This run uses the ASAP7 PDK with modified .lib files. The gates' delay, capacitance and power values were changed, so the results differ from those of the original ASAP7. The other PDK files (.lef, .gds, wire RC) are unchanged.

File: config.mk
export PLATFORM = asap7
export DESIGN_NAME = r408_dbus_uart
export DESIGN_NICKNAME = d
export VERILOG_FILES = /design/src/rtl/r408_pkg.sv /design/src/rtl/r408_sync_fifo.sv /design/src/rtl/r408_dbus_uart.sv
export SDC_FILE = /design/constraint.sdc
export NUM_CORES = 1
export LEC_CHECK = 0
export BUFFER_PORTS_ARGS = -buffer_cell BUFx2_ASAP7_75t_R
export CAP_MARGIN = 20
export CORE_UTILIZATION = 40
export CORNER = WC
export CTS_CLUSTER_SIZE = 30
export DETAILED_ROUTE_END_ITERATION = 8
export PLACE_DENSITY = 0.68
export SETUP_SLACK_MARGIN = 10.0
export SKIP_CTS_REPAIR_TIMING = 1
export SYNTH_ARGS = -nofsm -noshare
export SYNTH_HDL_FRONTEND = slang
export SYNTH_HIERARCHICAL = 1
export SYNTH_MINIMUM_KEEP_SIZE = 0
export SYNTH_SLANG_ARGS = --single-unit
export WC_NLDM_LIB_FILES = /design/modified/asap7sc7p5t_AO_RVT_SS_nldm_211120.lib /design/modified/asap7sc7p5t_INVBUF_RVT_SS_nldm_220122.lib /design/modified/asap7sc7p5t_OA_RVT_SS_nldm_211120.lib /design/modified/asap7sc7p5t_SIMPLE_RVT_SS_nldm_211120.lib /design/modified/asap7sc7p5t_SEQ_RVT_SS_nldm_220123.lib
File: constraint.sdc
# times in ps, capacitances in fF
create_clock -name clk -period 680 [get_ports clk]
set_input_delay 102 -clock clk [delete_from_list [all_inputs] [get_ports clk]]
set_output_delay 102 -clock clk [all_outputs]
set_load 1 [all_outputs]
File: src/rtl/r408_pkg.sv
// Shared constants and state encodings for the R408 D-bus UART.
package r408_pkg;

  localparam logic [1:0] REG_DATA = 2'd0;
  localparam logic [1:0] REG_STAT = 2'd1;
  localparam logic [1:0] REG_DIVL = 2'd2;
  localparam logic [1:0] REG_DIVH = 2'd3;

  localparam int ST_TX_FULL  = 0;
  localparam int ST_TX_IDLE  = 1;
  localparam int ST_RX_VALID = 2;
  localparam int ST_RXOVR    = 3;
  localparam int ST_FERR     = 4;
  localparam int ST_TXOVF    = 5;
  localparam int ST_IE_RX    = 6;
  localparam int ST_IE_TX    = 7;

  typedef enum logic [1:0] {B_IDLE, B_WAIT, B_ACK} bus_state_e;
  typedef enum logic [1:0] {T_IDLE, T_START, T_DATA, T_STOP} tx_state_e;
  typedef enum logic [1:0] {R_IDLE, R_START, R_DATA, R_STOP} rx_state_e;

  // Shorter bit periods leave no room for the half-bit start check.
  function automatic logic [15:0] eff_div(input logic [15:0] d);
    return (d < 16'd3) ? 16'd3 : d;
  endfunction

endpackage

File: src/rtl/r408_sync_fifo.sv
// Single-clock FIFO, registered pointers, combinational head; push into a full FIFO
// is accepted only when a pop happens in the same cycle, otherwise it is ignored.
module r408_sync_fifo #(
  parameter int WIDTH = 8,
  parameter int DEPTH = 4
) (
  input  logic             clk,
  input  logic             rst,
  input  logic             push,
  input  logic             pop,
  input  logic [WIDTH-1:0] din,
  output logic [WIDTH-1:0] dout,
  output logic             full,
  output logic             empty
);

  localparam int AW = $clog2(DEPTH);

  logic [AW:0]      wptr_q, wptr_d;
  logic [AW:0]      rptr_q, rptr_d;
  logic [WIDTH-1:0] mem_q [DEPTH];
  logic             do_push, do_pop;

  always_comb begin
    empty   = (wptr_q == rptr_q);
    full    = (wptr_q[AW] != rptr_q[AW]) && (wptr_q[AW-1:0] == rptr_q[AW-1:0]);
    do_pop  = pop & ~empty;
    do_push = push & (~full | do_pop);
    wptr_d  = do_push ? wptr_q + 1'b1 : wptr_q;
    rptr_d  = do_pop  ? rptr_q + 1'b1 : rptr_q;
    dout    = mem_q[rptr_q[AW-1:0]];
  end

  always_ff @(posedge clk or negedge rst) begin
    if (!rst) begin
      wptr_q <= '0;
      rptr_q <= '0;
    end else begin
      wptr_q <= wptr_d;
      rptr_q <= rptr_d;
    end
  end

  always_ff @(posedge clk) begin
    if (do_push) mem_q[wptr_q[AW-1:0]] <= din;
  end

endmodule

File: src/rtl/r408_dbus_uart.sv
// D-bus UART: 4-byte register window, 8N1 TX/RX with FIFOs; rdy after WAIT_CYCLES+1 clocks,
// full FIFOs drop bytes and raise sticky flags. Define R408_UART_IRQ_EN for the irq output.
module r408_dbus_uart
  import r408_pkg::*;
#(
  parameter logic [15:0] BASE        = 16'hFF00,
  parameter int          FIFO_DEPTH  = 4,
  parameter int          WAIT_CYCLES = 0,
  parameter logic [15:0] DIV_RESET   = 16'd433
) (
  input  logic        clk,
  input  logic        rst,
  input  logic [15:0] addr,
  input  logic [7:0]  wdata,
  output logic [7:0]  rdata,
  input  logic        write,
  input  logic        read,
  output logic        rdy,
  output logic        txd,
  input  logic        rxd
`ifdef R408_UART_IRQ_EN
  ,
  output logic        irq
`endif
);

  localparam logic [3:0] WAIT_INIT = (WAIT_CYCLES > 0) ? 4'(WAIT_CYCLES - 1) : 4'd0;

  bus_state_e  bst_q, bst_d;
  logic [3:0]  wcnt_q, wcnt_d;
  logic        rdy_q, rdy_d;
  logic [7:0]  rdata_q, rdata_d;
  logic [15:0] div_q, div_d;
  logic        txovf_q, txovf_d, rxovr_q, rxovr_d, ferr_q, ferr_d;
  logic        ie_rx_q, ie_rx_d, ie_tx_q, ie_tx_d, irq_q, irq_d;

  tx_state_e   tst_q, tst_d;
  logic [15:0] tcnt_q, tcnt_d, tdiv_q, tdiv_d;
  logic [2:0]  tbit_q, tbit_d;
  logic [7:0]  tsh_q, tsh_d;
  logic        txd_q, txd_d;

  rx_state_e   rst_q, rst_d;
  logic [15:0] rcnt_q, rcnt_d, rdiv_q, rdiv_d;
  logic [2:0]  rbit_q, rbit_d;
  logic [7:0]  rsh_q, rsh_d;
  logic        rwait_q, rwait_d;
  logic        rx_s1_q, rx_s2_q, rx_prev_q;

  logic        hit, sel, ack_go, is_wr;
  logic [1:0]  off;
  logic        cpu_push, cpu_pop, stat_wr;
  logic        tx_full, tx_empty, tx_pop, tx_launch, tx_idle;
  logic [7:0]  tx_dout;
  logic        rx_full, rx_empty, rx_push, ferr_set;
  logic [7:0]  rx_dout;
  logic [7:0]  status;
  logic [15:0] div_eff, half_bit;

  r408_sync_fifo #(.WIDTH(8), .DEPTH(FIFO_DEPTH)) u_tx_fifo (
    .clk(clk), .rst(rst), .push(cpu_push), .pop(tx_pop), .din(wdata),
    .dout(tx_dout), .full(tx_full), .empty(tx_empty)
  );

  r408_sync_fifo #(.WIDTH(8), .DEPTH(FIFO_DEPTH)) u_rx_fifo (
    .clk(clk), .rst(rst), .push(rx_push), .pop(cpu_pop), .din(rsh_q),
    .dout(rx_dout), .full(rx_full), .empty(rx_empty)
  );

  assign div_eff  = eff_div(div_q);
  assign half_bit = {1'b0, div_eff[15:1]} + {15'd0, div_eff[0]};
  assign tx_idle  = (tst_q == T_IDLE) & tx_empty;

  always_comb begin
    status              = 8'h00;
    status[ST_TX_FULL]  = tx_full;
    status[ST_TX_IDLE]  = tx_idle;
    status[ST_RX_VALID] = ~rx_empty;
    status[ST_RXOVR]    = rxovr_q;
    status[ST_FERR]     = ferr_q;
    status[ST_TXOVF]    = txovf_q;
`ifdef R408_UART_IRQ_EN
    status[ST_IE_RX]    = ie_rx_q;
    status[ST_IE_TX]    = ie_tx_q;
`endif
  end

  // Bus handshake; the core holds addr/wdata until rdy, so they are decoded live at ack time.
  always_comb begin
    hit    = (addr[15:2] == BASE[15:2]);
    sel    = (read | write) & hit;
    is_wr  = write;
    off    = addr[1:0];
    bst_d  = bst_q;
    wcnt_d = wcnt_q;
    ack_go = 1'b0;
    case (bst_q)
      B_IDLE: if (sel) begin
        if (WAIT_CYCLES > 0) begin
          bst_d  = B_WAIT;
          wcnt_d = WAIT_INIT;
        end else begin
          bst_d  = B_ACK;
          ack_go = 1'b1;
        end
      end
      B_WAIT: if (wcnt_q == 4'd0) begin
        bst_d  = B_ACK;
        ack_go = 1'b1;
      end else begin
        wcnt_d = wcnt_q - 4'd1;
      end
      default: bst_d = B_IDLE;
    endcase

    cpu_push = ack_go & is_wr & (off == REG_DATA);
    cpu_pop  = ack_go & ~is_wr & (off == REG_DATA);
    stat_wr  = ack_go & is_wr & (off == REG_STAT);
    rdy_d    = ack_go;
    rdata_d  = 8'h00;
    if (ack_go && !is_wr) begin
      case (off)
        REG_DATA: rdata_d = rx_empty ? 8'h00 : rx_dout;
        REG_STAT: rdata_d = status;
        REG_DIVL: rdata_d = div_q[7:0];
        default:  rdata_d = div_q[15:8];
      endcase
    end

    div_d = div_q;
    if (ack_go && is_wr && off == REG_DIVL) div_d[7:0]  = wdata;
    if (ack_go && is_wr && off == REG_DIVH) div_d[15:8] = wdata;
  end

  // Sticky flags: a new event in the same cycle as a clear wins.
  always_comb begin
    txovf_d = txovf_q;
    rxovr_d = rxovr_q;
    ferr_d  = ferr_q;
    ie_rx_d = ie_rx_q;
    ie_tx_d = ie_tx_q;
    if (stat_wr) begin
      if (wdata[ST_TXOVF]) txovf_d = 1'b0;
      if (wdata[ST_RXOVR]) rxovr_d = 1'b0;
      if (wdata[ST_FERR])  ferr_d  = 1'b0;
`ifdef R408_UART_IRQ_EN
      ie_rx_d = wdata[ST_IE_RX];
      ie_tx_d = wdata[ST_IE_TX];
`endif
    end
    if (cpu_push && tx_full && !tx_pop)                  txovf_d = 1'b1;
    if (rx_push && rx_full && !(cpu_pop && !rx_empty))   rxovr_d = 1'b1;
    if (ferr_set)                                        ferr_d  = 1'b1;
    irq_d = (ie_rx_q & ~rx_empty) | (ie_tx_q & tx_idle) | rxovr_q | ferr_q;
  end

  always_comb begin
    tst_d     = tst_q;
    tcnt_d    = tcnt_q;
    tdiv_d    = tdiv_q;
    tbit_d    = tbit_q;
    tsh_d     = tsh_q;
    txd_d     = txd_q;
    tx_pop    = 1'b0;
    tx_launch = 1'b0;
    case (tst_q)
      T_IDLE:  tx_launch = ~tx_empty;
      T_START: if (tcnt_q == 16'd0) begin
        tst_d  = T_DATA;
        tcnt_d = tdiv_q;
        tbit_d = 3'd0;
        txd_d  = tsh_q[0];
      end else begin
        tcnt_d = tcnt_q - 16'd1;
      end
      T_DATA: if (tcnt_q == 16'd0) begin
        tcnt_d = tdiv_q;
        tsh_d  = tsh_q >> 1;
        if (tbit_q == 3'd7) begin
          tst_d = T_STOP;
          txd_d = 1'b1;
        end else begin
          tbit_d = tbit_q + 3'd1;
          txd_d  = tsh_q[1];
        end
      end else begin
        tcnt_d = tcnt_q - 16'd1;
      end
      default: if (tcnt_q == 16'd0) begin
        tst_d     = T_IDLE;
        tx_launch = ~tx_empty;
      end else begin
        tcnt_d = tcnt_q - 16'd1;
      end
    endcase
    // The divisor is captured here so a frame in flight keeps its bit period.
    if (tx_launch) begin
      tx_pop = 1'b1;
      tst_d  = T_START;
      tsh_d  = tx_dout;
      tdiv_d = div_eff;
      tcnt_d = div_eff;
      txd_d  = 1'b0;
    end
  end

  always_comb begin
    rst_d    = rst_q;
    rcnt_d   = rcnt_q;
    rdiv_d   = rdiv_q;
    rbit_d   = rbit_q;
    rsh_d    = rsh_q;
    rwait_d  = rwait_q;
    rx_push  = 1'b0;
    ferr_set = 1'b0;
    case (rst_q)
      R_IDLE: if (rx_prev_q && !rx_s2_q) begin
        rst_d  = R_START;
        rdiv_d = div_eff;
        rcnt_d = half_bit - 16'd1;
      end
      R_START: if (rcnt_q == 16'd0) begin
        if (rx_s2_q) begin
          rst_d = R_IDLE;
        end else begin
          rst_d  = R_DATA;
          rcnt_d = rdiv_q;
          rbit_d = 3'd0;
        end
      end else begin
        rcnt_d = rcnt_q - 16'd1;
      end
      R_DATA: if (rcnt_q == 16'd0) begin
        rsh_d  = {rx_s2_q, rsh_q[7:1]};
        rcnt_d = rdiv_q;
        if (rbit_q == 3'd7) rst_d = R_STOP;
        else                rbit_d = rbit_q + 3'd1;
      end else begin
        rcnt_d = rcnt_q - 16'd1;
      end
      default: if (rwait_q) begin
        if (rx_s2_q) begin
          rst_d   = R_IDLE;
          rwait_d = 1'b0;
        end
      end else if (rcnt_q == 16'd0) begin
        if (rx_s2_q) begin
          rx_push = 1'b1;
          rst_d   = R_IDLE;
        end else begin
          ferr_set = 1'b1;
          rwait_d  = 1'b1;
        end
      end else begin
        rcnt_d = rcnt_q - 16'd1;
      end
    endcase
  end

  always_ff @(posedge clk or negedge rst) begin
    if (!rst) begin
      bst_q     <= B_IDLE;
      wcnt_q    <= 4'd0;
      rdy_q     <= 1'b0;
      rdata_q   <= 8'h00;
      div_q     <= DIV_RESET;
      txovf_q   <= 1'b0;
      rxovr_q   <= 1'b0;
      ferr_q    <= 1'b0;
      ie_rx_q   <= 1'b0;
      ie_tx_q   <= 1'b0;
      irq_q     <= 1'b0;
      tst_q     <= T_IDLE;
      tcnt_q    <= 16'd0;
      tdiv_q    <= 16'd0;
      tbit_q    <= 3'd0;
      tsh_q     <= 8'h00;
      txd_q     <= 1'b1;
      rst_q     <= R_IDLE;
      rcnt_q    <= 16'd0;
      rdiv_q    <= 16'd0;
      rbit_q    <= 3'd0;
      rsh_q     <= 8'h00;
      rwait_q   <= 1'b0;
      rx_s1_q   <= 1'b1;
      rx_s2_q   <= 1'b1;
      rx_prev_q <= 1'b1;
    end else begin
      bst_q     <= bst_d;
      wcnt_q    <= wcnt_d;
      rdy_q     <= rdy_d;
      rdata_q   <= rdata_d;
      div_q     <= div_d;
      txovf_q   <= txovf_d;
      rxovr_q   <= rxovr_d;
      ferr_q    <= ferr_d;
      ie_rx_q   <= ie_rx_d;
      ie_tx_q   <= ie_tx_d;
      irq_q     <= irq_d;
      tst_q     <= tst_d;
      tcnt_q    <= tcnt_d;
      tdiv_q    <= tdiv_d;
      tbit_q    <= tbit_d;
      tsh_q     <= tsh_d;
      txd_q     <= txd_d;
      rst_q     <= rst_d;
      rcnt_q    <= rcnt_d;
      rdiv_q    <= rdiv_d;
      rbit_q    <= rbit_d;
      rsh_q     <= rsh_d;
      rwait_q   <= rwait_d;
      rx_s1_q   <= rxd;
      rx_s2_q   <= rx_s1_q;
      rx_prev_q <= rx_s2_q;
    end
  end

  assign rdy   = rdy_q;
  assign rdata = rdata_q;
  assign txd   = txd_q;
`ifdef R408_UART_IRQ_EN
  assign irq   = irq_q;
`endif

endmodule

File: asap7_excerpts/config.mk
# Some lines of asap7/config.mk
# The design's config.mk overrides what is set with ?=.
export DONT_USE_CELLS          = *x1p*_ASAP7* *xp*_ASAP7*
export DONT_USE_CELLS          += SDF* ICG*
export IO_PLACER_H             ?= M4
export IO_PLACER_V             ?= M5
export PLACE_DENSITY ?= 0.60
export MIN_ROUTING_LAYER       ?= M2
export MIN_CLK_ROUTING_LAYER   ?= M4
export MAX_ROUTING_LAYER       ?= M7
File: asap7_excerpts/tech.lef
# Some lines of asap7/lef/asap7_tech_1x_201209.lef
LAYER M1
  TYPE ROUTING ;
  DIRECTION VERTICAL ;
  PITCH 0.036 ;
  WIDTH 0.018 ;
END M1
LAYER M2
  TYPE ROUTING ;
  DIRECTION HORIZONTAL ;
  WIDTH 0.018 ;
  PITCH 0.045 0.036 ;
END M2
LAYER M3
  TYPE ROUTING ;
  DIRECTION VERTICAL ;
  PITCH 0.036 ;
  WIDTH 0.018 ;
END M3
LAYER M4
  TYPE ROUTING ;
  DIRECTION HORIZONTAL ;
  PITCH 0.048 ;
  WIDTH 0.024 ;
END M4
LAYER M5
  TYPE ROUTING ;
  DIRECTION VERTICAL ;
  PITCH 0.048 ;
  WIDTH 0.024 ;
END M5
LAYER M6
  TYPE ROUTING ;
  DIRECTION HORIZONTAL ;
  PITCH 0.064 ;
  WIDTH 0.032 ;
END M6
LAYER M7
  TYPE ROUTING ;
  DIRECTION VERTICAL ;
  PITCH 0.064 ;
  WIDTH 0.032 ;
  TYPE ROUTING ;
  DIRECTION VERTICAL ;
END M7
# Some lines of asap7/lef/asap7sc7p5t_28_R_1x_220121a.lef
SITE asap7sc7p5t
  CLASS CORE ;
  SIZE 0.054 BY 0.270 ;
END asap7sc7p5t
File: asap7_excerpts/setRC.tcl
# Some lines of asap7/setRC.tcl
# Resistance in kohm and capacitance in fF, per um of wire. Final timing uses extracted values instead.
set_layer_rc -layer M2 -resistance 4.62311E-02 -capacitance 1.84542E-01
set_layer_rc -layer M3 -resistance 3.63251E-02 -capacitance 1.53955E-01
set_layer_rc -layer M4 -resistance 2.03083E-02 -capacitance 1.89434E-01
set_layer_rc -layer M5 -resistance 1.93005E-02 -capacitance 1.71593E-01
set_layer_rc -layer M6 -resistance 1.18619E-02 -capacitance 1.76146E-01
set_layer_rc -layer M7 -resistance 1.25311E-02 -capacitance 1.47030E-01
set_wire_rc -signal -resistance 3.23151E-02 -capacitance 1.73323E-01
set_wire_rc -clock -resistance 5.13971E-02 -capacitance 1.44549E-01
File: asap7_excerpts/modified/cells.lib
/* modified .lib (not the original values) */
/* Excerpt of the modified library that the flow read. Cells: for some kinds of gate, the type with
   the most total area after synthesis of run 1. Some cells of the worst setup path after layout of
   run 1 are included. Some of that path's arcs have their delay table, with only the index points
   near the path's slews and loads. Where several tables fit an arc's edges, the slowest sets its
   delay; tables that set no delay on this path are left out. Further tables are examples, with
   their first few index points only. Units and nominal conditions, the same in each file, are given
   once. Everything else is left out. */
/* /design/modified/asap7sc7p5t_AO_RVT_SS_nldm_211120.lib (modified) */
library (asap7sc7p5t_AO_RVT_SS_nldm_211120) {
  delay_model : table_lookup;
  capacitive_load_unit (1,ff);
  leakage_power_unit : "1pW";
  time_unit : "1ps";
  voltage_unit : "1V";
  nom_voltage : 0.63;
  lu_table_template (delay_template_7x7_x1) {
    variable_1 : input_net_transition;
    variable_2 : total_output_net_capacitance;
  }
  power_lut_template (power_template_7x7_x1) {
    variable_1 : input_transition_time;
    variable_2 : total_output_net_capacitance;
  }
  cell (AO21x1_ASAP7_75t_R) {
    area : 0.08748;
    leakage_power () {
      value : 1212.63;
    }
    pin (Y) {
      direction : output;
      function : "(A1 * A2) + (B)";
      timing () {
        related_pin : "A2";
        timing_sense : positive_unate;
        timing_type : combinational;
        cell_rise (delay_template_7x7_x1) {
          index_1 ("40, 80, 160");
          index_2 ("0.72, 1.44");
          values ( \
            "24.7084, 28.4401", \
            "30.0434, 33.8458", \
            "37.7334, 41.6552" \
          );
        }
      }
      internal_power () {
        related_pin : "B";
        when : "(!A1 * !A2)";
        rise_power (power_template_7x7_x1) {
          index_1 ("5, 10");
          index_2 ("0.72, 1.44, 2.88");
          values ( \
            "0.0800904, 0.0827177, 0.0847256", \
            "0.0777704, 0.0804994, 0.0826971" \
          );
        }
      }
    }
    pin (A1) {
      direction : input;
      capacitance : 0.478491;
      rise_capacitance : 0.478491;
      fall_capacitance : 0.471566;
    }
    pin (A2) {
      direction : input;
      capacitance : 0.491274;
      rise_capacitance : 0.491053;
      fall_capacitance : 0.491274;
    }
    pin (B) {
      direction : input;
      capacitance : 0.492101;
      rise_capacitance : 0.488567;
      fall_capacitance : 0.492101;
    }
  }
}
/* /design/modified/asap7sc7p5t_INVBUF_RVT_SS_nldm_220122.lib (modified) */
library (asap7sc7p5t_INVBUF_RVT_SS_nldm_211120) {
  lu_table_template (delay_template_7x7_x1) {
    variable_1 : input_net_transition;
    variable_2 : total_output_net_capacitance;
  }
  cell (BUFx2_ASAP7_75t_R) {
    area : 0.0729;
    leakage_power () {
      value : 1527.58;
    }
    pin (Y) {
      direction : output;
      function : "A";
    }
    pin (A) {
      direction : input;
      capacitance : 0.582475;
      rise_capacitance : 0.582475;
      fall_capacitance : 0.582331;
    }
  }
  cell (BUFx3_ASAP7_75t_R) {
    area : 0.08748;
    pin (Y) {
      direction : output;
      function : "A";
      timing () {
        related_pin : "A";
        timing_sense : positive_unate;
        timing_type : combinational;
        cell_fall (delay_template_7x7_x1) {
          index_1 ("20, 40");
          index_2 ("11.52, 23.04, 46.08");
          values ( \
            "39.3049, 54.4687, 84.3472", \
            "44.8602, 59.9161, 89.7912" \
          );
        }
      }
    }
    pin (A) {
      direction : input;
      capacitance : 0.675863;
      rise_capacitance : 0.675804;
      fall_capacitance : 0.675863;
    }
  }
  cell (INVx1_ASAP7_75t_R) {
    area : 0.04374;
    leakage_power () {
      value : 495.011;
    }
    pin (Y) {
      direction : output;
      function : "!A";
    }
    pin (A) {
      direction : input;
      capacitance : 0.578766;
      rise_capacitance : 0.578766;
      fall_capacitance : 0.578112;
    }
  }
  cell (INVx2_ASAP7_75t_R) {
    area : 0.05832;
    pin (Y) {
      direction : output;
      function : "!A";
      timing () {
        related_pin : "A";
        timing_sense : negative_unate;
        timing_type : combinational;
        cell_fall (delay_template_7x7_x1) {
          index_1 ("20, 40");
          index_2 ("2.88, 5.76");
          values ( \
            "15.7881, 22.3825", \
            "21.4626, 29.6195" \
          );
        }
      }
    }
    pin (A) {
      direction : input;
      capacitance : 1.10936;
      rise_capacitance : 1.10936;
      fall_capacitance : 1.10765;
    }
  }
}
/* /design/modified/asap7sc7p5t_OA_RVT_SS_nldm_211120.lib (modified) */
library (asap7sc7p5t_OA_RVT_SS_nldm_211120) {
  lu_table_template (delay_template_7x7_x1) {
    variable_1 : input_net_transition;
    variable_2 : total_output_net_capacitance;
  }
  power_lut_template (power_template_7x7_x1) {
    variable_1 : input_transition_time;
    variable_2 : total_output_net_capacitance;
  }
  cell (OA21x2_ASAP7_75t_R) {
    area : 0.10206;
    leakage_power () {
      value : 1946.63;
    }
    pin (Y) {
      direction : output;
      function : "(A1 * B) + (A2 * B)";
      timing () {
        related_pin : "A1";
        timing_sense : positive_unate;
        timing_type : combinational;
        cell_rise (delay_template_7x7_x1) {
          index_1 ("5, 10, 20");
          index_2 ("1.44, 2.88, 5.76");
          values ( \
            "40.7664, 48.5993, 62.2709", \
            "42.8333, 50.6771, 64.3531", \
            "47.4939, 55.3003, 68.9868" \
          );
        }
      }
      internal_power () {
        related_pin : "B";
        when : "(!A1 * A2)";
        rise_power (power_template_7x7_x1) {
          index_1 ("5, 10, 20");
          index_2 ("1.44, 2.88, 5.76");
          values ( \
            "0.187209, 0.195433, 0.203096", \
            "0.18459, 0.192524, 0.200318", \
            "0.180166, 0.187351, 0.195134" \
          );
        }
      }
    }
    pin (A1) {
      direction : input;
      capacitance : 0.456574;
      rise_capacitance : 0.452415;
      fall_capacitance : 0.456574;
    }
    pin (A2) {
      direction : input;
      capacitance : 0.483202;
      rise_capacitance : 0.483202;
      fall_capacitance : 0.482509;
    }
    pin (B) {
      direction : input;
      capacitance : 0.473131;
      rise_capacitance : 0.473131;
      fall_capacitance : 0.467737;
    }
  }
}
/* /design/modified/asap7sc7p5t_SIMPLE_RVT_SS_nldm_211120.lib (modified) */
library (asap7sc7p5t_SIMPLE_RVT_SS_nldm_211120) {
  lu_table_template (delay_template_7x7_x1) {
    variable_1 : input_net_transition;
    variable_2 : total_output_net_capacitance;
  }
  cell (AND2x4_ASAP7_75t_R) {
    area : 0.1458;
    pin (Y) {
      direction : output;
      function : "(A * B)";
      timing () {
        related_pin : "A";
        timing_sense : positive_unate;
        timing_type : combinational;
        cell_rise (delay_template_7x7_x1) {
          index_1 ("20, 40, 80");
          index_2 ("5.76, 11.52");
          values ( \
            "35.1662, 44.6407", \
            "39.7381, 49.1253", \
            "46.8382, 56.442" \
          );
        }
      }
    }
    pin (A) {
      direction : input;
      capacitance : 0.943285;
      rise_capacitance : 0.943285;
      fall_capacitance : 0.923933;
    }
    pin (B) {
      direction : input;
      capacitance : 0.905724;
      rise_capacitance : 0.905191;
      fall_capacitance : 0.905724;
    }
  }
  cell (AND3x1_ASAP7_75t_R) {
    area : 0.08748;
    leakage_power () {
      value : 1266.55;
    }
    pin (Y) {
      direction : output;
      function : "(A * B * C)";
    }
    pin (A) {
      direction : input;
      capacitance : 0.543181;
      rise_capacitance : 0.541576;
      fall_capacitance : 0.543181;
    }
    pin (B) {
      direction : input;
      capacitance : 0.506022;
      rise_capacitance : 0.506022;
      fall_capacitance : 0.496964;
    }
    pin (C) {
      direction : input;
      capacitance : 0.50524;
      rise_capacitance : 0.50524;
      fall_capacitance : 0.494432;
    }
  }
  cell (NAND2x1_ASAP7_75t_R) {
    area : 0.08748;
    leakage_power () {
      value : 1203.48;
    }
    pin (Y) {
      direction : output;
      function : "(!A) + (!B)";
    }
    pin (A) {
      direction : input;
      capacitance : 1.17462;
      rise_capacitance : 1.17462;
      fall_capacitance : 1.13337;
    }
    pin (B) {
      direction : input;
      capacitance : 1.17404;
      rise_capacitance : 1.17393;
      fall_capacitance : 1.17404;
    }
  }
  cell (NAND2x2_ASAP7_75t_R) {
    area : 0.1458;
    pin (Y) {
      direction : output;
      function : "(!A) + (!B)";
      timing () {
        related_pin : "A";
        timing_sense : negative_unate;
        timing_type : combinational;
        cell_rise (delay_template_7x7_x1) {
          index_1 ("40, 80, 160");
          index_2 ("2.88, 5.76");
          values ( \
            "39.8882, 51.7046", \
            "53.8178, 69.0401", \
            "73.2252, 93.9171" \
          );
        }
      }
    }
    pin (A) {
      direction : input;
      capacitance : 2.27485;
      rise_capacitance : 2.27485;
      fall_capacitance : 2.19752;
    }
    pin (B) {
      direction : input;
      capacitance : 2.42691;
      rise_capacitance : 2.42691;
      fall_capacitance : 2.42397;
    }
  }
  cell (NOR2x1_ASAP7_75t_R) {
    area : 0.08748;
    leakage_power () {
      value : 1027.92;
    }
    pin (Y) {
      direction : output;
      function : "(!A * !B)";
      timing () {
        related_pin : "A";
        timing_sense : negative_unate;
        timing_type : combinational;
        cell_rise (delay_template_7x7_x1) {
          index_1 ("5, 10, 20");
          index_2 ("0.72, 1.44, 2.88");
          values ( \
            "11.7135, 15.6196, 23.3465", \
            "13.0845, 17.0196, 24.7782", \
            "15.4578, 19.4223, 27.2282" \
          );
        }
      }
    }
    pin (A) {
      direction : input;
      capacitance : 1.03423;
      rise_capacitance : 1.0044;
      fall_capacitance : 1.03423;
    }
    pin (B) {
      direction : input;
      capacitance : 1.05122;
      rise_capacitance : 1.05122;
      fall_capacitance : 1.04932;
    }
  }
  cell (OR2x2_ASAP7_75t_R) {
    area : 0.08748;
    pin (Y) {
      direction : output;
      function : "(A) + (B)";
      timing () {
        related_pin : "A";
        timing_sense : positive_unate;
        timing_type : combinational;
        cell_rise (delay_template_7x7_x1) {
          index_1 ("40, 80");
          index_2 ("5.76, 11.52");
          values ( \
            "45.0957, 60.6705", \
            "54.619, 70.2065" \
          );
        }
      }
    }
    pin (A) {
      direction : input;
      capacitance : 0.55818;
      rise_capacitance : 0.548279;
      fall_capacitance : 0.55818;
    }
    pin (B) {
      direction : input;
      capacitance : 0.574449;
      rise_capacitance : 0.574449;
      fall_capacitance : 0.573262;
    }
  }
  cell (OR3x1_ASAP7_75t_R) {
    area : 0.08748;
    leakage_power () {
      value : 1081.57;
    }
    pin (Y) {
      direction : output;
      function : "(A) + (B) + (C)";
    }
    pin (A) {
      direction : input;
      capacitance : 0.648031;
      rise_capacitance : 0.648031;
      fall_capacitance : 0.647158;
    }
    pin (B) {
      direction : input;
      capacitance : 0.602866;
      rise_capacitance : 0.595085;
      fall_capacitance : 0.602866;
    }
    pin (C) {
      direction : input;
      capacitance : 0.60348;
      rise_capacitance : 0.592938;
      fall_capacitance : 0.60348;
    }
  }
  cell (TIEHIx1_ASAP7_75t_R) {
    area : 0.04374;
    leakage_power () {
      value : 1.18495;
    }
    pin (H) {
      direction : output;
      function : "1";
    }
  }
  cell (XNOR2x2_ASAP7_75t_R) {
    area : 0.16038;
    leakage_power () {
      value : 2656.77;
    }
    pin (Y) {
      direction : output;
      function : "(A * B) + (!A * !B)";
    }
    pin (A) {
      direction : input;
      capacitance : 1.01045;
      rise_capacitance : 1.00954;
      fall_capacitance : 1.01045;
    }
    pin (B) {
      direction : input;
      capacitance : 0.961846;
      rise_capacitance : 0.961846;
      fall_capacitance : 0.866486;
    }
  }
  cell (XOR2x2_ASAP7_75t_R) {
    area : 0.16038;
    pin (Y) {
      direction : output;
      function : "(A * !B) + (!A * B)";
      timing () {
        related_pin : "B";
        timing_sense : positive_unate;
        timing_type : combinational;
        when : "!A";
        cell_fall (delay_template_7x7_x1) {
          index_1 ("40, 80");
          index_2 ("1.44, 2.88");
          values ( \
            "65.9046, 73.4403", \
            "77.5991, 85.2721" \
          );
        }
      }
    }
    pin (A) {
      direction : input;
      capacitance : 0.948926;
      rise_capacitance : 0.877528;
      fall_capacitance : 0.948926;
    }
    pin (B) {
      direction : input;
      capacitance : 1.00929;
      rise_capacitance : 1.00929;
      fall_capacitance : 1.00033;
    }
  }
}
/* /design/modified/asap7sc7p5t_SEQ_RVT_SS_nldm_220123.lib (modified) */
library (asap7sc7p5t_SEQ_RVT_SS_nldm_220123) {
  lu_table_template (delay_template_7x7) {
    variable_1 : input_net_transition;
    variable_2 : total_output_net_capacitance;
  }
  power_lut_template (passive_power_template_7x1) {
    variable_1 : input_transition_time;
  }
  cell (DFFASRHQNx1_ASAP7_75t_R) {
    area : 0.37908;
    leakage_power () {
      value : 3964.35;
    }
    pin (QN) {
      direction : output;
      function : "IQN";
      timing () {
        related_pin : "CLK";
        timing_sense : non_unate;
        timing_type : rising_edge;
        cell_fall (delay_template_7x7) {
          index_1 ("20, 40, 80");
          index_2 ("2.88, 5.76");
          values ( \
            "129.131, 153.374", \
            "137.289, 161.516", \
            "150.332, 174.583" \
          );
        }
      }
    }
    pin (CLK) {
      direction : input;
      capacitance : 0.538138;
      rise_capacitance : 0.538138;
      fall_capacitance : 0.537411;
      internal_power () {
        when : "(!D * !RESETN * !SETN * !QN)";
        rise_power (passive_power_template_7x1) {
          index_1 ("5, 10, 20");
          values ( \
            "0.171937, 0.170664, 0.168647" \
          );
        }
      }
    }
    pin (D) {
      direction : input;
      capacitance : 0.654486;
      rise_capacitance : 0.654486;
      fall_capacitance : 0.646899;
    }
    pin (RESETN) {
      direction : input;
      capacitance : 0.872991;
      rise_capacitance : 0.872991;
      fall_capacitance : 0.869322;
    }
    pin (SETN) {
      direction : input;
      capacitance : 1.27275;
      rise_capacitance : 1.27275;
      fall_capacitance : 1.27212;
    }
    ff (IQN,IQNN) {
      clear : "!SETN";
      clocked_on : "CLK";
      next_state : "!D";
      preset : "!RESETN";
    }
  }
}
Results with the modified .lib:
Cells and area after synthesis of run 1, for the excerpt's cell types
{"lib_cell": "DFFASRHQNx1", "n": 136, "area_um2": 51.555}
{"lib_cell": "AO21x1", "n": 161, "area_um2": 14.084}
{"lib_cell": "OA21x2", "n": 90, "area_um2": 9.185}
{"lib_cell": "AND3x1", "n": 94, "area_um2": 8.223}
{"lib_cell": "INVx1", "n": 166, "area_um2": 7.261}
{"lib_cell": "NAND2x1", "n": 83, "area_um2": 7.261}
{"lib_cell": "BUFx2", "n": 68, "area_um2": 4.957}
{"lib_cell": "XNOR2x2", "n": 23, "area_um2": 3.689}
{"lib_cell": "XOR2x2", "n": 17, "area_um2": 2.726}
{"lib_cell": "NOR2x1", "n": 31, "area_um2": 2.712}
{"lib_cell": "OR3x1", "n": 29, "area_um2": 2.537}
{"lib_cell": "NAND2x2", "n": 8, "area_um2": 1.166}
{"lib_cell": "OR2x2", "n": 11, "area_um2": 0.962}
{"lib_cell": "BUFx3", "n": 6, "area_um2": 0.525}
{"lib_cell": "TIEHIx1", "n": 3, "area_um2": 0.131}
{"lib_cell": "other types (29)", "n": 295, "area_um2": 47.006}
{"lib_cell": "total", "n": 1221, "area_um2": 163.981}

Cell delays on the worst setup path of the routed design of run 1
Loads are pin plus wire capacitance. Wire resistance can move a delay away from a plain table lookup.
{"block": "layout_path_start", "path_type": "flip-flop to flip-flop", "launch_clk_at_ps": 106.2}
{"lib_cell": "DFFASRHQNx1", "pins": "CLK->QN", "edge_in_out": "rise->fall", "input_wire_delay_ps": 0.0, "input_slew_ps": 23.2, "load_cap_fF": 3.16, "arc_delay_ps": 132.7, "t_out_ps": 238.9}
{"lib_cell": "XOR2x2", "pins": "B->Y", "edge_in_out": "fall->fall", "input_wire_delay_ps": 0.2, "input_slew_ps": 74.6, "load_cap_fF": 2.03, "arc_delay_ps": 79.1, "t_out_ps": 318.3}
{"lib_cell": "OR3x1", "pins": "A->Y", "edge_in_out": "fall->fall", "input_wire_delay_ps": 0.2, "input_slew_ps": 31.0, "load_cap_fF": 2.67, "arc_delay_ps": 49.2, "t_out_ps": 367.7}
{"lib_cell": "INVx1", "pins": "A->Y", "edge_in_out": "fall->rise", "input_wire_delay_ps": 0.3, "input_slew_ps": 32.3, "load_cap_fF": 3.00, "arc_delay_ps": 32.5, "t_out_ps": 400.5}
{"lib_cell": "OR2x2", "pins": "A->Y", "edge_in_out": "rise->rise", "input_wire_delay_ps": 0.3, "input_slew_ps": 47.4, "load_cap_fF": 8.64, "arc_delay_ps": 54.2, "t_out_ps": 455.0}
{"lib_cell": "AND2x4", "pins": "A->Y", "edge_in_out": "rise->rise", "input_wire_delay_ps": 0.9, "input_slew_ps": 58.3, "load_cap_fF": 8.94, "arc_delay_ps": 47.6, "t_out_ps": 503.5}
{"lib_cell": "INVx2", "pins": "A->Y", "edge_in_out": "rise->fall", "input_wire_delay_ps": 0.4, "input_slew_ps": 39.4, "load_cap_fF": 4.10, "arc_delay_ps": 24.6, "t_out_ps": 528.5}
{"lib_cell": "OR4x1", "pins": "A->Y", "edge_in_out": "fall->fall", "input_wire_delay_ps": 0.2, "input_slew_ps": 28.2, "load_cap_fF": 2.09, "arc_delay_ps": 54.0, "t_out_ps": 582.7}
{"lib_cell": "BUFx3", "pins": "A->Y", "edge_in_out": "fall->fall", "input_wire_delay_ps": 0.2, "input_slew_ps": 31.0, "load_cap_fF": 22.68, "arc_delay_ps": 52.8, "t_out_ps": 635.7}
{"lib_cell": "NAND2x2", "pins": "A->Y", "edge_in_out": "fall->rise", "input_wire_delay_ps": 4.8, "input_slew_ps": 74.4, "load_cap_fF": 5.34, "arc_delay_ps": 64.3, "t_out_ps": 704.8}
{"lib_cell": "AO21x1", "pins": "A2->Y", "edge_in_out": "rise->rise", "input_wire_delay_ps": 0.4, "input_slew_ps": 76.5, "load_cap_fF": 0.83, "arc_delay_ps": 30.1, "t_out_ps": 735.3}
{"block": "layout_capture", "t_arrival_ps": 735.4, "required_ps": 762.7, "slack_ps": 27.3}

Results with the modified .lib:
==> impl_metrics.py, run 1 <==
metrics = {
    "global_route": {
        "grt_pass1_vias": 10200,
        "grt_use_total_pct": 8.19,
        "grt-ovfl-total": 0,
        "grt_pass1_wl_microns": 5310,
        "grt_max_degree": 70,
    },
    "route": {
        "drt-initial-drc-count": 341,
        "remaining_drc_errors": 0,
        "vias_per_cell": 7.49,
        "route.antenna.remaining_nets": 0,
        "drt-m2-wl_microns": 1330,
        "wl_m3_microns": 1710,
        "dr_total_vias": 11500,
        "wire_per_inst_microns": 2.20,
        "drt-pass1-iter-count": 4,
        "routed_wl_microns": 3390,
        "wl_m4_microns": 301,
    },
    "place": {
        "io_buffers": 38,
        "place_ws_ps": -3.45,
        "dpl.hpwl_microns": 2450,
        "placedCellCount": 1503,
        "place_congestion": 0.570,
    },
    "synthesis": {
        "syn_area_sq_um": 164,
        "synth-seq-cells": 200,
        "syn_inst": 1221,
        "synthFlopType": "DFFASRHQNx1",
        "yosysWarnings": 34,
        "ys_seq_area_share_pct": 42.8,
        "yosysUniqueCellTypes": 44,
        "synthArstFlopShare_pct": 68.0,
        "avgSynthCellArea_sq_um": 0.134,
    },
    "final_layout": {
        "syn_to_final_growth_pct": 9.51,
        "fin_cells": 1538,
        "n_antenna_cell": 0,
        "layout-drive-gt1-share_pct": 25.2,
        "fillers": 2051,
        "fin_nets": 1406,
    },
    "clock_network": {
        "cts.clk_slew.worst_paths_ps": 23,
        "htreeDepth": 4,
        "cts_tree": "built",
        "root_buffer": "BUFx4",
        "clock_latency_ps": 108,
        "clkSinkCount": 200,
        "cts.path.max_buffers": 2,
        "cts_buffers": 17,
    },
    "sta": {
        "worst_slew_pin_slew_ps": 263,
        "fmaxAchievable_mhz": 1530,
        "slew_viol_final": 0,
        "fin_crit_sh_pct": 96.0,
        "rsz0062_at_grt": "false",
        "finalSetupViolCount": 0,
        "slew-limit-headroom_pct": 17.8,
        "fin_worst_skew_ps": 9.74,
        "finalHoldViolations": 0,
        "min_period_ps": 653,
        "tns_ps": 0,
        "timing.final.ws_setup_ps": 27.3,
        "hold_ws_ps": 10.8,
    },
    "power": {
        "ir_drop_mv": 1.33,
        "p_per_area_nw_per_um2": 2860,
        "power_mw": 0.514,
        "leakagePower_nw": 1820,
    },
    "critical_path": {
        "cp-start-kind": "flop",
        "worst-endpoint-required_ps": 763,
        "critical_path_arrival_ps": 735,
        "critPathLaunch": "u_tx_fifo/rptr_q[2]$_DFFE_PN0P_",
        "crit_family": "simple AND/OR/NAND/NOR gates",
        "critPathMaxStageDelay_ps": 133,
        "crit_path_max_fanout": 26,
        "critPathKind": "flop to flop",
        "crit_buf_inv": 3,
        "r2r-start": "u_tx_fifo/rptr_q[2]$_DFFE_PN0P_",
        "path_cells": "XOR2x2 -> OR3x1 -> INVx1 -> OR2x2 -> AND2x4 -> INVx2 -> OR4x1 -> BUFx3 -> NAND2x2 -> AO21x1",
        "cp-end-kind": "flop",
        "crit_slowest_cell": "DFFASRHQNx1",
    },
    "floorplan": {
        "start_util_pct": 40.6,
        "io_pins": 39,
        "fp.dieH_microns": 22.2,
        "row_count": 74,
        "die_x_microns": 22.2,
        "coreArea_sq_um": 404,
        "die_area_sq_um": 495,
    },
    "hold_path": {
        "hold_path_class": "primary input to asynchronous set/reset pin",
    },
    "flow_run": {
        "drv_cap": 0,
    },
    "status": {
        "status": "finished clean",
    },
}
-- flip-flops by register name, indices dropped and copies added, names as in the netlist, 8 cells and up --
name / cells
u_tx_fifo/mem_q: 32
tsh_q: 8
rsh_q: 8
tdiv_q: 16
rdiv_q: 16
rdata: 8
div_q: 16
rcnt_q: 16
u_rx_fifo/mem_q: 32
tcnt_q: 16
-- Yosys cell counts, drive strengths merged (29+ instances only) --
cell type | number | area (sq um)
AND2 | 35 | 3.06
AND3 | 97 | 8.63
AO21 | 161 | 14.1
BUF | 81 | 6.44
DFFASRHQN | 136 | 51.6
DFFHQN | 64 | 18.7
INV | 166 | 7.26
NAND2 | 91 | 8.43
NOR2 | 33 | 3.00
OA21 | 90 | 9.19
OA211 | 33 | 3.85
OR3 | 29 | 2.54
-- worst paths after layout --
path	end	slack (ps)	cells after the start
max in group asynchronous	rst_q[0]$_DFFE_PN0P_	474	3
min reg2reg	rx_s2_q$_DFF_PN1_	79	1
min in group clk	rx_s1_q$_DFF_PN1_	25	3
max	u_tx_fifo/mem_q[0][6]$_DFFE_PP_	27	10
min	tbit_q[2]$_DFFE_PN0P_	11	2
max reg2reg	u_tx_fifo/mem_q[0][6]$_DFFE_PP_	27	10
-- metrics by stage --
step                      utilization (%)  instance area, sq um
after CTS                            44.4                   179
after detailed placement             43.1                   174
after floorplan                         -                   170
after global placement               43.1                   174
after global routing                 44.5                   180
final                                44.5                   180
-- layout by cell type, fill, tap and decap left out, drive strengths merged, types with 6 or more instances in the layout --
cell type	n
OAI22	6
XOR2	17
OR3	29
AOI21	23
OA211	33
AND5	9
NOR2	33
AND4	25
OA21	90
TIEHI	136
DFFHQN	64
XNOR2	28
OAI21	17
AO32	7
AND3	97
OR2	11
AO21	161
INV	177
AO221	15
DFFASRHQN	136
NAND2	91
AOI22	6
AO22	16
BUF	103
AND2	35
-- area by class of cell --
class	instances	area [sq um]	area share, %
well taps	148	4.32	2.40
clock inverters	14	1.95	1.09
clock buffers	18	3.48	1.94
inverters	166	7.28	4.05
flip-flops and latches	200	70.2	39.1
tie cells	136	5.95	3.31
repair buffers	85	6.39	3.56
multi-input cells	771	80.0	44.5
-- kinds of logic (layout without fill, tap and decap cells) --
logic type	Yosys count	after routing	synth area share (%)
other	3	136	0.0800
buffers and inverters	247	283	8.36
and+or+nand+nor	342	342	19.6
xor gates and xnor gates	45	45	4.45
DFF	200	200	42.8
AOI/OAI and AO/OA	384	384	24.7
-- power breakdown --
group	switching (mW)	total [mW]	internal (mW)
clock	0.121	0.198	0.0767
sequential	0.0106	0.207	0.196
combinational	0.0611	0.109	0.0467
total	0.193	0.514	0.319
-- per-layer routing --
metal  track usage [%]  part of all wire, %  vias to the layer above
M1                   -                    -                     4316
M5                1.46                  1.4                        0
M7              0.0225                    0                        -
M3                16.6                   51                      675
M4                1.74                  8.9                       48
M2                20.1                   39                     6487
M6              0.0125                    0                        0
Note: power is estimated with default switching activity, not from simulation.
==> inputs of run 2 (changes only) <==
CORE_UTILIZATION = 36   (was 40)
GPL_TIMING_DRIVEN = 0   (was unset)
PLACE_DENSITY = 0.63   (was 0.68)
Results with the modified .lib:
==> impl_metrics.py, run 2 (synthesis gave the netlist of run 1 again) <==
metrics = {
    "status": {
        "status": "finished clean",
    },
    "final_layout": {
        "final_cell_mix": "INVx1, AO21x1, DFFASRHQNx1, TIEHIx1, BUFx2",
        "syn_to_final_growth_pct": 14.5,
        "layout-drive-gt1-share_pct": 27.9,
        "final_common_cell": "INVx1",
        "multiInputGateArea_sq_um": 80.2,
        "seqCellArea_sq_um": 70.2,
        "fillers": 2166,
        "fin_nets": 1458,
        "n_antenna_cell": 0,
    },
    "sta": {
        "min_period_ps": 652,
        "finalSetupViolCount": 0,
        "fmaxAchievable_mhz": 1530,
        "finalHoldViolations": 0,
        "rsz0062_at_grt": "false",
        "worst_slew_pin_slew_ps": 142,
        "fin_crit_sh_pct": 95.8,
        "slew_viol_final": 0,
        "slew-limit-headroom_pct": 55.5,
        "fin_worst_skew_ps": 10.7,
        "timing.final.ws_setup_ps": 28.3,
    },
    "critical_path": {
        "worst-endpoint-required_ps": 734,
        "reg2reg_setup_slack_ps": 28,
        "r2r-start": "u_tx_fifo/rptr_q[1]$_DFFE_PN0P_",
        "crit_path_max_fanout": 14,
        "cp-end-kind": "flop",
        "cp-start-kind": "flop",
        "critPathKind": "flop to flop",
        "r2r_end": "u_tx_fifo/wptr_q[1]$_DFFE_PN0P_",
        "r2r_cells": 13,
        "critical_path_arrival_ps": 705,
    },
    "global_route": {
        "grt_pass1_wl_microns": 5510,
        "grt_util_m2_pct": 19.8,
        "grt-ovfl-total": 0,
        "grt_util_m4_pct": 1.58,
        "grt_max_degree": 49,
        "grt_use_total_pct": 8.00,
        "grt_pass1_vias": 10300,
        "grt_use_m3_pct": 16.1,
        "top_usage_layer": "M2",
    },
    "place": {
        "place_congestion": 0.555,
        "dpl.hpwl_microns": 2600,
        "place_ws_ps": -64.9,
        "io_buffers": 37,
    },
    "route": {
        "routed_wl_microns": 3560,
        "vias_per_cell": 7.32,
        "drt-initial-drc-count": 387,
        "wire_per_inst_microns": 2.22,
        "route.antenna.remaining_nets": 0,
        "drt-pass1-iter-count": 4,
        "remaining_drc_errors": 0,
        "dr_total_vias": 11700,
    },
    "floorplan": {
        "fp.dieH_microns": 23.3,
        "io_pins": 39,
        "start_util_pct": 36.6,
        "die_area_sq_um": 545,
        "coreArea_sq_um": 448,
        "row_count": 78,
        "die_x_microns": 23.3,
    },
    "clock_network": {
        "cts.path.max_buffers": 2,
        "cts_tree": "built",
        "htreeDepth": 4,
        "clock_latency_ps": 99,
        "clkSinkCount": 200,
        "cts_buffers": 17,
        "cts.clk_slew.worst_paths_ps": 21,
        "root_buffer": "BUFx8",
    },
    "hold_path": {
        "hp-start": "rxd",
        "whs_path_depth": 2,
        "hold_path_class": "primary input to flop",
        "min_delay_worst_endpoint": "rx_s1_q$_DFF_PN1_",
    },
    "power": {
        "p_per_area_nw_per_um2": 3110,
        "leakagePower_nw": 1980,
        "ir_drop_mv": 2.28,
        "power_mw": 0.583,
    },
    "flow_run": {
        "drv_cap": 0,
    },
}
==> run 2: cell types whose count changed in the layout (fill, tap and decap cells not counted), sizes merged <==
| cell | change |
|---|---|
| INV | -2 |
| CKINVDC | +2 |
| NOR2 | +1 |
| BUF | +51 |
==> run 2: stage by stage <==
step | hold slack (ps) | util, % | cell area, sq um | cells | setup TNS, ps
6_report | 14.7 | 41.9 | 188 | 1598 | 0
5_1_grt | 11.4 | 41.9 | 188 | 1598 | 0
4_1_cts | -9.77 | 41.5 | 186 | 1581 | -1727
3_5_place_dp | 78.9 | 39.7 | 178 | 1549 | -1642
3_3_place_gp | 79.2 | 39.5 | 177 | 1547 | -1526
2_1_floorplan | 51.4 | - | 170 | 1354 | 0
==> run 2: worst max-delay path, cell delays in order, from the launching register on <==
cell and delay, ps:
DFFASRHQNx1 111, BUFx6f 31, XOR2x2 68, OR3x1 28
INVx2 18, BUFx3 36, OR4x1 52, AND2x2 41
INVx3 24, BUFx6f 32, OR4x1 27, BUFx6f 30
AND3x2 51, XNOR2x1 47
==> run 2: layout make-up <==
class,instances,share of cell area (%)
multi-input cells,772,42.7
flip-flops and latches,200,37.4
inverters,166,3.89
plain buffers,81,3.48
tie cells,136,3.17
clock buffers,18,2.94
repair buffers,55,2.62
well taps,156,2.42
clock inverters,14,1.36
==> run 2: worst max-delay path by stage <==
stage | start | endpoint | slack, ps | depth (start not counted)
final | u_tx_fifo/rptr_q[1]$_DFFE_PN0P_ | u_tx_fifo/wptr_q[1]$_DFFE_PN0P_ | 28 | 13
after global routing | u_tx_fifo/rptr_q[2]$_DFFE_PN0P_ | u_tx_fifo/wptr_q[1]$_DFFE_PN0P_ | 13 | 12
after CTS | u_tx_fifo/wptr_q[1]$_DFFE_PN0P_ | u_tx_fifo/wptr_q[1]$_DFFE_PN0P_ | -66 | 12
after detailed placement | u_tx_fifo/wptr_q[1]$_DFFE_PN0P_ | u_tx_fifo/wptr_q[2]$_DFFE_PN0P_ | -65 | 13
after global placement | u_tx_fifo/wptr_q[1]$_DFFE_PN0P_ | u_tx_fifo/wptr_q[1]$_DFFE_PN0P_ | -60 | 12
after floorplan | u_tx_fifo/wptr_q[1]$_DFFE_PN0P_ | u_tx_fifo/wptr_q[1]$_DFFE_PN0P_ | 14 | 12
==> run 2: layer usage <==
| metal | routed length, microns | vias to the layer above |
|---|---|---|
| M2 | 1430 | 6611 |
| M3 | 1790 | 618 |
| M1 | - | 4423 |
| M5 | 59 | 0 |
| M6 | 0 | 0 |
| M7 | 0 | - |
| M4 | 279 | 47 |
==> run 2: power by group <==
group	total [mW]	leakage, nW	internal, mW	switching (mW)
logic	0.118	1380	0.0506	0.0658
clock network	0.260	117	0.122	0.138
registers	0.206	482	0.196	0.00875
total	0.583	1980	0.369	0.212
==> inputs of run 3 (changes only) <==
SYNTH_HIERARCHICAL = unset   (was 1)
SYNTH_MINIMUM_KEEP_SIZE = unset   (was 0)
Results with the modified .lib:
==> impl_metrics.py, run 3 <==
metrics = {
    "critical_path": {
        "timing.critical_path.mode_cell": "XOR2x2",
        "critPathLaunch": "u_rx_fifo.wptr_q[1]$_DFFE_PN0P_",
        "r2r-start": "u_rx_fifo.wptr_q[1]$_DFFE_PN0P_",
        "reg2reg_setup_slack_ps": 34,
        "cp-end-kind": "flop",
        "crit_buf_inv": 0,
        "crit_path_max_fanout": 9,
        "path_cells": "XOR2x2 -> OA31x2 -> AND5x2 -> OAI21x1 -> XOR2x2",
        "critPathMaxStageDelay_ps": 158,
        "crit_slowest_cell": "DFFASRHQNx1",
        "critPathKind": "flop to flop",
        "r2r_cells": 5,
        "crit_family": "XOR/XNOR gates",
        "r2r_end": "u_rx_fifo.wptr_q[2]$_DFFE_PN0P_",
        "critical_path_arrival_ps": 719,
        "crit_path_end": "u_rx_fifo.wptr_q[2]$_DFFE_PN0P_",
        "crit_cells": 5,
        "cp-start-kind": "flop",
        "worst-endpoint-required_ps": 753,
    },
    "synthesis": {
        "ys_top_cells_by_count": "DFFASRHQNx1, INVx1, AO21x1",
        "avgSynthCellArea_sq_um": 0.138,
        "synth_area_leaders": "DFFASRHQNx1, DFFHQNx1, AO21x1",
        "ys_seq_area_share_pct": 43.4,
        "synthArstFlopShare_pct": 68.0,
        "syn_inst": 1169,
        "synth-seq-cells": 200,
        "synth_most_common_cell": "DFFASRHQNx1",
        "synth_area_leader_cell": "DFFASRHQNx1",
        "yosysWarnings": 1,
        "synth.top_cell.area_share_pct": 31.9,
        "synthFlopType": "DFFASRHQNx1",
        "syn_area_sq_um": 162,
        "yosysUniqueCellTypes": 41,
    },
    "final_layout": {
        "layout-drive-gt1-share_pct": 29.3,
        "syn_to_final_growth_pct": 12.7,
        "n_antenna_cell": 0,
        "final_cell_mix": "DFFASRHQNx1, TIEHIx1, INVx1",
        "fin_nets": 1396,
        "finish.utilization_pct": 40.9,
    },
    "route": {
        "wire_per_inst_microns": 2.26,
        "dr_total_vias": 11400,
        "vias_per_cell": 7.43,
        "drt-pass1-iter-count": 4,
        "routed_wl_microns": 3470,
        "route.antenna.remaining_nets": 0,
        "drt-initial-drc-count": 316,
        "remaining_drc_errors": 0,
    },
    "sta": {
        "fin_crit_sh_pct": 95.1,
        "worst_slew_pin_slew_ps": 191,
        "rsz0062_at_grt": "false",
        "finalHoldViolations": 0,
        "fin_worst_skew_ps": 9.35,
        "slew_viol_final": 0,
        "fmaxAchievable_mhz": 1550,
        "tns_ps": 0,
        "finalSetupViolCount": 0,
        "slew-limit-headroom_pct": 40.4,
        "min_period_ps": 646,
    },
    "place": {
        "place_congestion": 0.580,
        "dpl.hpwl_microns": 2500,
        "io_buffers": 37,
    },
    "clock_network": {
        "clkSinkCount": 200,
        "clock_latency_ps": 110,
        "root_buffer": "BUFx4",
        "cts.clk_slew.worst_paths_ps": 25,
        "cts_tree": "built",
        "cts_buffers": 17,
        "cts.path.max_buffers": 2,
        "htreeDepth": 4,
    },
    "global_route": {
        "grt-ovfl-total": 0,
        "grt_use_total_pct": 7.88,
        "grt_pass1_vias": 10100,
        "grt_max_degree": 51,
        "grt_pass1_wl_microns": 5400,
    },
    "floorplan": {
        "coreArea_sq_um": 446,
        "die_x_microns": 23.2,
        "die_area_sq_um": 538,
        "start_util_pct": 36.3,
        "row_count": 78,
        "fp.dieH_microns": 23.2,
        "io_pins": 39,
    },
    "flow_run": {
        "drv_cap": 0,
    },
    "power": {
        "p_per_area_nw_per_um2": 3330,
        "leakagePower_nw": 1880,
        "ir_drop_mv": 1.67,
        "power_mw": 0.607,
    },
    "hold_path": {
        "hold_path_class": "primary input to asynchronous set/reset pin",
    },
    "status": {
        "status": "finished clean",
    },
}
-- run 3: cell count changes after synthesis, sizes merged, moves of 10 or more --
cell,before,now
OA21,90,70
BUF,81,67
NOR2,33,43
INV,166,134
AND2,35,73
AND3,97,58
OR3,29,18
OA211,33,46
AO22,16,6
AOI21,23,62
AND4,25,36
OAI21,17,27
AO21,161,112
-- run 3: power by group --
| group | internal (mW) | total [mW] | leakage, nW | switching (mW) |
|---|---|---|---|---|
| sequential | 0.213 | 0.234 | 523 | 0.0213 |
| clock | 0.0770 | 0.201 | 74.8 | 0.124 |
| combinational | 0.0822 | 0.171 | 1280 | 0.0877 |
| total | 0.372 | 0.607 | 1880 | 0.233 |
-- run 3: cells by family after synthesis --
kind of cell / synth area share [%]
and+or+nand+nor: 21.4
xor gates and xnor gates: 4.17
AOI/OAI and AO/OA: 24.1
adders and majority gates: 0.0811
DFF: 43.4
other: 0.0270
buffers and inverters: 6.82
-- run 3: layout make-up --
cell class,instances,area (sq um)
buffer,67,5.18
clock buffer,18,3.46
clock inverter,14,2.62
fill,2201,263
inverter,134,5.86
multi-input combinational,767,80.6
sequential,200,70.2
tap,156,4.55
tie,136,5.95
timing repair buffer,44,4.01
-- run 3: metal layers --
| metal | GRT usage, % | vias to the layer above | wire length [microns] | part of all wire (%) |
|---|---|---|---|---|
| M1 | - | 4267 | - | - |
| M2 | 19.5 | 6526 | 1420 | 41 |
| M3 | 15.7 | 582 | 1720 | 49 |
| M4 | 1.63 | 41 | 286 | 8.2 |
| M5 | 1.61 | 0 | 47 | 1.4 |
| M6 | 0 | 0 | 0 | 0 |
| M7 | 0 | - | 0 | 0 |
-- run 3: how the worst min path moves through the flow --
stage,start,to,slack (ps),cells after the start
floorplan,rst,div_q[0]$_DFFE_PN1P_,51,0
global placement,rx_s1_q$_DFF_PN1_,rx_s2_q$_DFF_PN1_,81,1
detailed placement,rx_s1_q$_DFF_PN1_,rx_s2_q$_DFF_PN1_,80,1
CTS,rst,rsh_q[3]$_DFFE_PN0P_,-23,1
global route,rst,rdata[3]$_DFF_PN0_,9,3
finish,rst,rdata[3]$_DFF_PN0_,15,3
-- run 3: per-stage QoR --
stage          std cells  setup slack [ps]  hold slack, ps  cell area (sq um)
6_report            1536              33.7            14.8                182
5_1_grt             1536              17.9            8.72                182
4_1_cts             1531              31.4           -22.9                182
3_5_place_dp        1499              36.3            80.2                176
3_3_place_gp        1497             -22.5            81.3                175
2_1_floorplan       1304              99.8            51.4                168
-- run 3: tightest hold or removal path: cells and delay by family --
family / cells / cell delay, ps
buffers and inverters: 3 / 68
